===== src/rtl/uart_rx_fifo_1318_if.sv =====
// Byte-stream and host-read signals between the UART receiver, the receive FIFO and the host.
// The receiver/host side uses the master modport; the FIFO uses the slave modport.
interface uart_rx_fifo_1318_if #(
  parameter int DEPTH_LOG2 = 4,
  parameter int WIDTH      = 8
);
  logic                  Ok_Data_Rx;
  logic [WIDTH-1:0]      Rx_Data_In;
  logic                  Rd_En;
  logic                  Clr_Ovf;
  logic [WIDTH-1:0]      Rd_Data;
  logic                  Rd_Valid;
  logic                  Empty;
  logic                  Full;
  logic [DEPTH_LOG2:0]   Count;
  logic                  Overflow;

  modport master (
    output Ok_Data_Rx, Rx_Data_In, Rd_En, Clr_Ovf,
    input  Rd_Data, Rd_Valid, Empty, Full, Count, Overflow
  );

  modport slave (
    input  Ok_Data_Rx, Rx_Data_In, Rd_En, Clr_Ovf,
    output Rd_Data, Rd_Valid, Empty, Full, Count, Overflow
  );
endinterface


===== src/rtl/uart_rx_fifo_1318.sv =====
// Receive-side circular FIFO: captures one byte per rising edge of Ok_Data_Rx and
// hands bytes to the host through a registered read port with fill-level status.
module uart_rx_fifo_1318 #(
  parameter int DEPTH_LOG2 = 4,
  parameter int WIDTH      = 8
) (
  input logic                Clk_RX,
  input logic                Reset_R,
  uart_rx_fifo_1318_if.slave bus
);
  localparam int DEPTH = 2 ** DEPTH_LOG2;
  localparam logic [DEPTH_LOG2-1:0] PTR_ONE  = DEPTH_LOG2'(1);
  localparam logic [DEPTH_LOG2:0]   CNT_ONE  = (DEPTH_LOG2 + 1)'(1);
  localparam logic [DEPTH_LOG2:0]   CNT_FULL = (DEPTH_LOG2 + 1)'(DEPTH);

  logic [WIDTH-1:0]      mem [DEPTH];
  logic [DEPTH_LOG2-1:0] wr_ptr;
  logic [DEPTH_LOG2-1:0] rd_ptr;
  logic [DEPTH_LOG2:0]   count;
  logic                  ok_d;
  logic                  overflow;
  logic                  rd_valid;
  logic [WIDTH-1:0]      rd_data;

  logic empty;
  logic full;
  logic wr_stb;
  logic rd_go;
  logic wr_acc;
  logic wr_drop;

  assign empty   = (count == '0);
  assign full    = (count == CNT_FULL);
  assign wr_stb  = bus.Ok_Data_Rx & ~ok_d;
  assign rd_go   = bus.Rd_En & ~empty;
  // A read on the same edge frees the slot, so a write at full is still accepted.
  assign wr_acc  = wr_stb & (~full | rd_go);
  assign wr_drop = wr_stb & full & ~rd_go;

  // NOTE: storage has no reset so it maps onto plain RAM; only pointers and count define validity.
  always_ff @(posedge Clk_RX) begin
    if (wr_acc) mem[wr_ptr] <= bus.Rx_Data_In;
  end

  // ok_d resets high so a byte-ready level already present at reset release is ignored.
  // NOTE: all sequential state uses non-blocking assignment so every register sees pre-edge values.
  always_ff @(posedge Clk_RX or negedge Reset_R) begin
    if (!Reset_R) begin
      ok_d     <= 1'b1;
      wr_ptr   <= '0;
      rd_ptr   <= '0;
      count    <= '0;
      overflow <= 1'b0;
      rd_valid <= 1'b0;
      rd_data  <= '0;
    end else begin
      ok_d     <= bus.Ok_Data_Rx;
      rd_valid <= rd_go;

      if (wr_acc) wr_ptr <= wr_ptr + PTR_ONE;

      if (rd_go) begin
        rd_data <= mem[rd_ptr];
        rd_ptr  <= rd_ptr + PTR_ONE;
      end

      case ({wr_acc, rd_go})
        2'b10:   count <= count + CNT_ONE;
        2'b01:   count <= count - CNT_ONE;
        default: count <= count;
      endcase

      // Setting on a dropped byte takes priority over a simultaneous clear.
      if (wr_drop)          overflow <= 1'b1;
      else if (bus.Clr_Ovf) overflow <= 1'b0;
    end
  end

  assign bus.Rd_Data  = rd_data;
  assign bus.Rd_Valid = rd_valid;
  assign bus.Empty    = empty;
  assign bus.Full     = full;
  assign bus.Count    = count;
  assign bus.Overflow = overflow;
endmodule


===== src/flat_wrapper.sv =====
// flat-port wrapper written by rule: the top's interface ports become plain ports
module uart_rx_fifo_1318_flat 
#(
  parameter int DEPTH_LOG2 = 4,
  parameter int WIDTH      = 8
)
  (Clk_RX, Reset_R, bus_Ok_Data_Rx, bus_Rx_Data_In, bus_Rd_En, bus_Clr_Ovf, bus_Rd_Data, bus_Rd_Valid, bus_Empty, bus_Full, bus_Count, bus_Overflow);
  uart_rx_fifo_1318_if #(.DEPTH_LOG2(DEPTH_LOG2), .WIDTH(WIDTH)) bus_i ();
  input logic Clk_RX;
  input logic Reset_R;
  input wire logic [$bits(bus_i.Ok_Data_Rx)-1:0] bus_Ok_Data_Rx;
  input wire logic [$bits(bus_i.Rx_Data_In)-1:0] bus_Rx_Data_In;
  input wire logic [$bits(bus_i.Rd_En)-1:0] bus_Rd_En;
  input wire logic [$bits(bus_i.Clr_Ovf)-1:0] bus_Clr_Ovf;
  output wire logic [$bits(bus_i.Rd_Data)-1:0] bus_Rd_Data;
  output wire logic [$bits(bus_i.Rd_Valid)-1:0] bus_Rd_Valid;
  output wire logic [$bits(bus_i.Empty)-1:0] bus_Empty;
  output wire logic [$bits(bus_i.Full)-1:0] bus_Full;
  output wire logic [$bits(bus_i.Count)-1:0] bus_Count;
  output wire logic [$bits(bus_i.Overflow)-1:0] bus_Overflow;
  assign bus_i.Ok_Data_Rx = bus_Ok_Data_Rx;
  assign bus_i.Rx_Data_In = bus_Rx_Data_In;
  assign bus_i.Rd_En = bus_Rd_En;
  assign bus_i.Clr_Ovf = bus_Clr_Ovf;
  assign bus_Rd_Data = bus_i.Rd_Data;
  assign bus_Rd_Valid = bus_i.Rd_Valid;
  assign bus_Empty = bus_i.Empty;
  assign bus_Full = bus_i.Full;
  assign bus_Count = bus_i.Count;
  assign bus_Overflow = bus_i.Overflow;
  uart_rx_fifo_1318 #(.DEPTH_LOG2(DEPTH_LOG2), .WIDTH(WIDTH)) u_core (.Clk_RX(Clk_RX), .Reset_R(Reset_R), .bus(bus_i));
endmodule

===== config.mk =====
export PLATFORM = asap7
export DESIGN_NAME = uart_rx_fifo_1318_flat
export DESIGN_NICKNAME = d
export VERILOG_FILES = /design/src/rtl/uart_rx_fifo_1318_if.sv /design/src/rtl/uart_rx_fifo_1318.sv /design/src/flat_wrapper.sv
export SDC_FILE = /design/constraint.sdc
export NUM_CORES = 1
export LEC_CHECK = 0
export BUFFER_PORTS_ARGS = -buffer_cell BUFx2_ASAP7_75t_R
export CAP_MARGIN = 0
export CORE_UTILIZATION = 40
export CORNER = TC
export DETAILED_ROUTE_END_ITERATION = 10
export HOLD_SLACK_MARGIN = 15.0
export PLACE_DENSITY = 0.66
export SLEW_MARGIN = 20
export SYNTH_ARGS = -nofsm -noshare
export SYNTH_HDL_FRONTEND = slang
export SYNTH_SLANG_ARGS = --single-unit
export TNS_END_PERCENT = 5

===== constraint.sdc =====
# times in ps, capacitances in fF
create_clock -name Clk_RX -period 320 [get_ports Clk_RX]
set_input_delay 0 -clock Clk_RX [delete_from_list [all_inputs] [get_ports Clk_RX]]
set_output_delay 0 -clock Clk_RX [all_outputs]
set_load 5 [all_outputs]

======== Yosys cells after proc, flatten, opt, wreduce, memory -nomap -nowiden ========
Memories as Yosys holds them, arrays and structs flattened. A register that Yosys moved wholly into a read port is not among the register bits.
Index checks and enable logic that the tools add are counted.
word-level totals
  output and inout bits ................... 17
  input bits .............................. 13
  latch bits .............................. 0
  bits in registers ....................... 16
  word-level logic and storage cells ...... 33
  memory bits (read-only) ................. 0
  memories ................................ 1
  RAM bits ................................ 128
cells by class
  $add $sub $neg .......................... 4
  order comparisons ....................... 0
  reduce and logical (&&, ||, !) cells .... 4
  div/mod/pow operators ................... 0
  shift-type cells ........................ 0
  eq/ne operators ......................... 3
  multiplexer cells ....................... 5
  multipliers ............................. 0
  bitwise logic cells ..................... 10
memories
  memory      depth  bits a word  read ports  clocked after memory_dff  wr ports  RTL line                 RTL
  u_core.mem  16     8            1           1                         1         uart_rx_fifo_1318.sv:16  logic [WIDTH-1:0] mem [DEPTH];
operator list
  operator             count
  $pmux 5 s2           1
  $add 4x1->4 const B  2
  $add 5x1->5 const B  1
  $and 1x1->1          5
  $eq 5x5->1 const B   1
  $logic_not 5->1      1
  $sub 5x1->5 const B  1
  $mux 1               4
  $not 1->1            4
  $reduce_bool 2->1    2
  $eq 2x1->1 const B   1
  $eq 2x2->1 const B   1
  $logic_not 1->1      1
  $or 1x1->1           1

======== Depth between registers and ports, before layout ========
Gate-level depths: netlist (run 1).
  word-level depth ........................ 7
  depth in mapped cells ................... 9

======== Least setup slack after synthesis (run 1) ========
Ideal clock, no wire load.
  path type ............................... reg2reg
  from .................................... register u_core.count[3], in the netlist u_core.bus.Count[3]
  to ...................................... register u_core.count[3], in the netlist u_core.bus.Count[3]
  data required time ...................... 301.0 ps
  setup time .............................. 19.0 ps
  period minus slack after synthesis ...... 360.2 ps
  slack ................................... -40.2 ps
  data arrival time ....................... 341.3 ps
  stages on the path, launching flop included .. 10
  cells stage by stage .................... DFFASRHQNx1 AND5x2 OR3x1 INVx1 FAx1 INVx1 FAx1 NOR2x1 AO32x1 XNOR2x2
between the ends
  word-level cells in the longest chain between the ends .. 7
RTL lines
  element                                                 RTL line                 RTL
  start, declared                                         uart_rx_fifo_1318.sv:19  logic [DEPTH_LOG2:0] count;
  start signal, assigned                                  uart_rx_fifo_1318.sv:68  2'b10: count <= count + CNT_ONE;
  start signal, assigned                                  uart_rx_fifo_1318.sv:69  2'b01: count <= count - CNT_ONE;
  start signal, assigned                                  uart_rx_fifo_1318.sv:70  default: count <= count;
  $logic_not 5->1 *                                       uart_rx_fifo_1318.sv:32  assign empty = (count == '0);
  via bus_Empty                                           flat_wrapper.sv:17       output wire logic [$bits(bus_i.Empty)-1:0] bus_Empty;
  $not 1->1 *                                             uart_rx_fifo_1318.sv:35  assign rd_go = bus.Rd_En & ~empty;
  $and 1x1->1 *                                           uart_rx_fifo_1318.sv:35
  $or 1x1->1                                              uart_rx_fifo_1318.sv:37  assign wr_acc = wr_stb & (~full | rd_go);
  $and 1x1->1                                             uart_rx_fifo_1318.sv:37
  $eq 2x1->1 / $eq 2x2->1 (equally long branches)         uart_rx_fifo_1318.sv:67  case ({wr_acc, rd_go})
  $pmux 5 s2 / $reduce_bool 2->1 (equally long branches)  -
Mark *: on every way through the listed nets, which the timed path passes. The rest lies on a longest branch.
A chain may end at the register's enable or synchronous reset.

======== Worst setup path after layout (run 1) ========
  from .................................... register u_core.count[0], in the netlist u_core.bus.Count[0]
  to ...................................... register u_core.count[3], in the netlist u_core.bus.Count[3]
between the ends
  word-level cells in the longest chain between the ends .. 7
RTL lines
  element                                                 RTL line
  $logic_not 5->1                                         uart_rx_fifo_1318.sv:32
  $not 1->1                                               uart_rx_fifo_1318.sv:35
  $and 1x1->1                                             uart_rx_fifo_1318.sv:35
  $or 1x1->1                                              uart_rx_fifo_1318.sv:37
  $and 1x1->1                                             uart_rx_fifo_1318.sv:37
  $eq 2x1->1 / $eq 2x2->1 (equally long branches)         uart_rx_fifo_1318.sv:67
  $pmux 5 s2 / $reduce_bool 2->1 (equally long branches)  -
Several ways; a longest one is shown, not always the timed one.

==> out/summary.txt, run 1 <==
Slew @ Worst Pin - 115 ps
Crit Path Class - reg -> reg
Total gr overflow - 0
Failing checks - setup timing
Final nets - 966
#FFs+latches synth - 152
Sw frac - 0.351
Vias - 7750
CP Capture Type - register
Post-synthesis sequential area ratio - 0.427
Fmax - 3100 MHz
Required time worst endpoint - 384 ps
Initial drt markers - 179
Setup TNS - -2.76 ps
Status - complete, but fails checks
Top-count cell post-synth - AO21x1
Max_cap viols - 0
Tcrit/Tclk final - 1.01
Worst skew pair latency - 86 ps
Slew headroom - 0.641
Clock buffer depth - 2
Synth top area cells - DFFHQNx1 34%, AO21x1 14%, DFFASRHQNx1 8.4%
Synthesized area - 109 um^2
Global-route wire length before repair - 3730 um
Antenna Nets Post-Route - 0
YS warnings - 1
Post-synth ARST share - 0.158
Fillers - 1325
CP Launch Type - register
Drt total wl - 2440 um
Finished Cell Area - 124 um^2
Core Rows - 60
Slowest cell on crit path - DFFASRHQNx1
Compound-gate portion of the synthesized area - 0.270
Clock Pin Slew Worst Setup and Hold Paths - 16 ps
Max Transition Viols Final - 0
Routed wl M3 - 1250 um
Layout cell share with drive strength beyond 1 - 0.285
Arrival time worst endpoint - 386 ps
Die ar. - 341 um^2
Vias per cell - 7.16
PD cells - 25500 nW/um^2
Number of H-tree levels - 4
Final setup violation count - 1
Multi-input logic area - 51.7 um^2
CTS tree - built
Syn_area_per_cell - 0.128 um^2
RSZ-0062 raised after global routing - yes
Cell mode on critical path - FAx1
Highest metal used - M5
Starting Density - 0.408
M4 WL post-DR - 204 um
Post-synthesis xor/xnor area fraction - 0.0133
WL per Instance - 2.25 um
Reg area - 46.4 um^2
Vias in the first global route - 6964
Hold_ws - 20.1 ps
ANT cells - 0
CP bufs+invs - 2
Int Power - 2.05 mW
1st-pass router iterations - 4
Critical path's top delay family - simple AND/OR/NAND/NOR gates
Primary FF master, synth - DFFHQNx1
Min-delay worst type - in -> reg
Die H - 18.5 um
Worst Path Max Fanout - 2
Yosys top cell area share - 0.344
Adder-cell area share of the yosys netlist - 0.00376
Largest family of logic cells by synthesized area - compound AO/OA/AOI/OAI gates
NetSw - 1.11 mW
Post-synth cell types - 32
DP Wirelength - 1610 um
# IOs - 30
CP Cell Sequence - AND5x2, OR3x1, INVx2, FAx1, INVx1, FAx1, NOR2x1, AO32x1, XNOR2x2
Post-synthesis simple-gate area fraction - 0.189
Combinational share of power - 0.442
VDD IR max - 10700 uV
Overall die width - 18.5 um
Dpl cell area - 115 um^2
Num CTS Buffers - 17
GRT Overall Usage - 0.0872
Final worst slack - -2.76 ps
Remaining DRCs - 0
Final hold violation count - 0
Port Buf Inserts - 29
Synth Instances - 852
Clock power frac - 0.177
Largest net degree at the start of global routing - 37
Part of the power in registers - 0.381
Post-synth top area cell - DFFHQNx1
Clock net sink count - 152
Root Driver - BUFx4
M2 Wirelength - 941 um
Post-synth top cells - 174 x AO21x1, 137 x INVx1, 128 x DFFHQNx1
Core Area - 266 um^2
Gpl congestion - 0.563
Tmin final - 323 ps
Synth-to-Final Area Change - 14.1%
CP max stage delay - 62 ps
Pleak - 99.4 nW
Clock skew - 6.32 ps
[layout make-up]
class	count	share of cell area
Clock inverter	3	0.00200
Inverter	138	0.0491
Tap cell	120	0.0282
Sequential cell	152	0.375
Timing Repair Buffer	116	0.0772
Tie cell	24	0.00847
Multi-Input combinational cell	502	0.417
Clock buffer	28	0.0434
[tightest hold or removal path: cells and delay by family]
family	cells	cell delay, ps
buffers and inverters	4	88
AOI/OAI and AO/OA	1	30
[kinds of logic (layout without fill, tap and decap cells)]
group	Yosys count	in the layout
flops	152	152
simple gates	225	225
other cells	1	24
xor+xnor	9	9
fa+ha+maj	2	2
compound gates	266	266
buf+inv	197	285
[placed cells by master (no fill, tap or decap), types with 17 or more instances in the layout]
master       count
AOI21x1         19
BUFx10          20
AO21x1         174
AND3x1          82
AND2x2          72
OA21x2          17
INVx1          135
BUFx3           32
TIEHIx1         24
AOI221x1        27
DFFASRHQNx1     24
BUFx2           80
DFFHQNx1       128
[registers in the layout, indices dropped and copies added, names as in the netlist]
signal and flops:
u_core.mem 128, u_core.bus.Rd_Data 8, u_core.bus.Count 5, u_core.rd_ptr 4, u_core.wr_ptr 4, u_core.bus.Overflow 1, u_core.bus.Rd_Valid 1, u_core.ok_d 1
[worst paths after layout]
check | start | endpoint | slack (ps) | cells after the start
worst min-delay path | bus_Rx_Data_In[4] | u_core.mem[14][4] | 20 | 5
worst min register to register | u_core.mem[9][3] | u_core.mem[9][3] | 66 | 2
worst max-delay path | u_core.bus.Count[0] | u_core.bus.Count[3] | -3 | 9
max in group asynchronous | Reset_R | u_core.rd_ptr[2] | 199 | 10
min in group asynchronous | Reset_R | u_core.ok_d | 32 | 9
worst max register to register | u_core.bus.Count[0] | u_core.bus.Count[3] | -3 | 9
[stage by stage]
stage                     cells  utilization  worst slack, ps  power [mW]
after floorplan             875            -            -29.9        2.38
after global placement     1002        0.431            0.165        2.59
after detailed placement   1002        0.431            -3.87        2.60
after CTS                  1082        0.466          -0.0108        3.16
after global routing       1083        0.466            -10.2        3.26
final                      1083        0.466            -2.76        3.16
[layer usage]
metal | GRT usage | up-vias
M4 | 0.0187 | 44
M5 | 0.0192 | 0
M3 | 0.183 | 403
M6 | 0 | 0
M7 | 0 | -
M2 | 0.202 | 4234
M1 | - | 3069
[power by group through the flow]
stage | sequential (mW) | combinational, mW | clock, mW
after global placement | 1.22 | 1.37 | 0
after floorplan | 1.20 | 1.19 | 0
after global routing | 1.22 | 1.46 | 0.582
final | 1.20 | 1.39 | 0.560
after detailed placement | 1.22 | 1.38 | 0
after CTS | 1.20 | 1.39 | 0.563
[what timing repair did]
action	in CTS	in global routing
setup buffers	2	1
setup endpoints to repair	2	81
gates resized for setup	0	1
hold buffers	47	0
endpoints found under the hold margin	162	0
pin swaps	1	1
No activity file was read; power rests on OpenSTA's default activity.
==> run 2, diff against run 1 <==
CORE_UTILIZATION = 56   (was 40)
PLACE_DENSITY = 0.84   (was 0.66)
SETUP_SLACK_MARGIN = 5.0   (was default)
==> run 2 against run 1 <==
  * The flow now finishes without violations
  * Routed wire length fell by 2.4%
  * Utilization is 18 points higher
  * Critical path depth stayed put
  * Sequential power barely moved
  * Critical endpoint unchanged
==> out/summary.txt, run 2 (synthesis gave the netlist of run 1 again) <==
Cell mode on critical path - FAx1
Fillers - 890 (-33%)
M2 Resource Use GR - 0.277 (+0.0740)
CP bufs+invs - 2 (unchanged)
Global-route wire length before repair - 3730 um (-0.13%)
Crit Path Class - reg -> reg
Vias - 7862 (+1.4%)
DP Wirelength - 1530 um (-5.0%)
Overall die width - 15.9 um (-14%)
VDD IR max - 7680 uV (-29%)
Slew headroom - 0.651 (+0.0104)
Initial drt markers - 186 (+3.9%)
Num CTS Buffers - 17 (unchanged)
Vias per cell - 7.39 (+3.3%)
WL per Instance - 2.24 um (-0.68%)
RSZ-0062 raised after global routing - yes
# placed instances - 981 (-2.1%)
Remaining DRCs - 0 (unchanged)
R2r worst-path depth - 9 (unchanged)
Post-layout util - 0.646 (+0.180)
Cell depth of the worst setup path - 9 (unchanged)
Combinational share of power - 0.439 (-0.003)
PD cells - 25800 nW/um^2 (+1.2%)
CTS tree - built
Max Transition Viols Final - 0 (unchanged)
Reg area - 46.4 um^2 (unchanged)
Status - finished, final reports clean
Final nets - 964 (-0.21%)
Slew @ Worst Pin - 112 ps (-3.34 ps)
Largest Register - u_core.mem
CP Cell Sequence - AND5x2, OR3x1, INVx2, FAx1, INVx1, FAx1, NOR2x1, AO32x1, XNOR2x2
Synth-to-Final Area Change - 13.7%
Non-Filler Instances - 1064 (-1.8%)
Arrival time worst endpoint - 385 ps (about the same)
Clock power frac - 0.183 (+0.006)
Layout cell share with drive strength beyond 1 - 0.285 (+0.000296)
Hold_ws - 18.7 ps (-1.41 ps)
Clock Pin Slew Worst Setup and Hold Paths - 15 ps (about the same)
Total gr overflow - 0 (unchanged)
Post-place setup slack - 3.27 ps (+7.14 ps)
NetSw - 1.13 mW (+1.6%)
M4 usage - 0.0289 (+0.0102)
Int Power - 2.06 mW (+0.53%)
GRT busiest layer - M2
Clock net sink count - 152 (unchanged)
Worst Path Max Fanout - 2 (unchanged)
CP max stage delay - 61 ps (about the same)
Root Driver - BUFx4
Final setup violation count - 0 (-1)
1st-pass router iterations - 4 (unchanged)
Die H - 15.9 um (-14%)
Hold depth - 6 (+1)
Clock skew - 6.81 ps (+0.498 ps)
Part of the power in registers - 0.379 (-0.002)
Slowest cell on crit path - DFFASRHQNx1
Antenna Nets Post-Route - 0 (unchanged)
Core Rows - 51 (-15%)
CP Capture Type - register
Setup fix buffers added after clock tree synthesis - 0 (-2)
Multi-input logic area - 51.8 um^2 (+0.20%)
CP Launch Type - register
Min-delay worst type - in -> reg
Die ar. - 254 um^2 (-26%)
Vias in the first global route - 7256 (+4.2%)
Tmin final - 318 ps (-5.01 ps)
Required time worst endpoint - 388 ps (+4 ps)
Worst skew pair latency - 86 ps (about the same)
Final worst slack - 2.25 ps (+5.01 ps)
Max_cap viols - 0 (unchanged)
Pleak - 99.1 nW (-0.26%)
Gpl congestion - 0.587 (+4.2%)
Port Buf Inserts - 29 (unchanged)
Sw frac - 0.354 (+0.00241)
Commonest non-fill, non-tap cell in the layout - AO21x1
GR Layer Usage M3 - 0.240 (+0.0574)
Most frequent cells in the layout - 174 x AO21x1, 135 x INVx1, 128 x DFFHQNx1
Tcrit/Tclk final - 0.993 (-0.0157)
Max reg flops - 128 (unchanged)
Core Area - 191 um^2 (-28%)
Largest net degree at the start of global routing - 38 (+2.7%)
Starting Density - 0.568 (+0.160)
Fmax - 3150 MHz (+1.6%)
ANT cells - 0 (unchanged)
GRT Overall Usage - 0.118 (+0.0313)
Clock buffer depth - 2 (unchanged)
Critical path's top delay family - simple AND/OR/NAND/NOR gates
Final hold violation count - 0 (unchanged)
# IOs - 30 (unchanged)
Number of H-tree levels - 4 (unchanged)
Drt total wl - 2380 um (-2.4%)
-- run 2: cell types whose count changed in the layout (fill, tap and decap cells not counted), moves of 2 or more --
cell	previous run	this run
BUFx3	32	26
INVx3	2	5
NAND2x2	0	2
NAND2x1	16	14
BUFx2	80	82
-- run 2: area by class of cell --
| cell class | count | area share |
|---|---|---|
| multi-input combinational | 502 | 0.419 |
| tap | 102 | 0.0241 |
| clock inverter | 7 | 0.00460 |
| timing repair buffer | 114 | 0.0753 |
| clock buffer | 25 | 0.0432 |
| inverter | 138 | 0.0492 |
| tie | 24 | 0.00850 |
| sequential | 152 | 0.376 |
-- run 2: through the flow --
step	TNS (ps)	total power, mW	cell area [um^2]
floorplan	-48.7	2.38	110
global placement	0	2.57	114
detailed placement	0	2.59	114
CTS	0	3.17	123
global route	-6.71	3.28	124
finish	0	3.19	124
-- run 2: worst paths after layout --
check / slack (ps) / start / end
setup / recovery: 2 / u_core.bus.Count[2] / u_core.bus.Count[3]
hold / removal: 19 / bus_Rx_Data_In[2] / u_core.mem[3][2]
setup reg to reg: 2 / u_core.bus.Count[2] / u_core.bus.Count[3]
hold reg to reg: 65 / u_core.mem[8][2] / u_core.mem[8][2]
max in group asynchronous: 205 / Reset_R / u_core.bus.Rd_Data[0]
min in group asynchronous: 27 / Reset_R / u_core.ok_d
-- run 2: timing repair --
item | in CTS | in global routing
gates cloned | 0 | 0
pin swaps | 0 | 7
endpoints found under the setup margin | 1 | 60
hold endpoints to repair | 160 | 0
hold buffers | 51 | 0
gates resized for setup | 0 | 4
-- run 2: power by group through the flow --
stage	Clock, mW	Combinational (mW)	Sequential, mW
3_3_place_gp	0	1.35	1.22
4_1_cts	0.581	1.38	1.21
6_report	0.582	1.40	1.21
3_5_place_dp	0	1.36	1.22
2_1_floorplan	0	1.19	1.20
5_1_grt	0.598	1.46	1.22
-- run 2: worst reg2reg max path, stage by stage, from the launching register on --
cell         delay [ps]
DFFASRHQNx1          61
AND5x2               44
OR3x1                22
INVx2                12
FAx1                 26
INVx1                22
FAx1                 32
NOR2x1               18
AO32x1               35
XNOR2x2              29
-- run 2: layer usage --
| metal | vias up | wire [um] |
|---|---|---|
| M7 | - | 2 |
| M3 | 594 | 1190 |
| M5 | 2 | 68 |
| M4 | 62 | 328 |
| M2 | 4137 | 788 |
| M6 | 2 | 0 |
| M1 | 3065 | - |
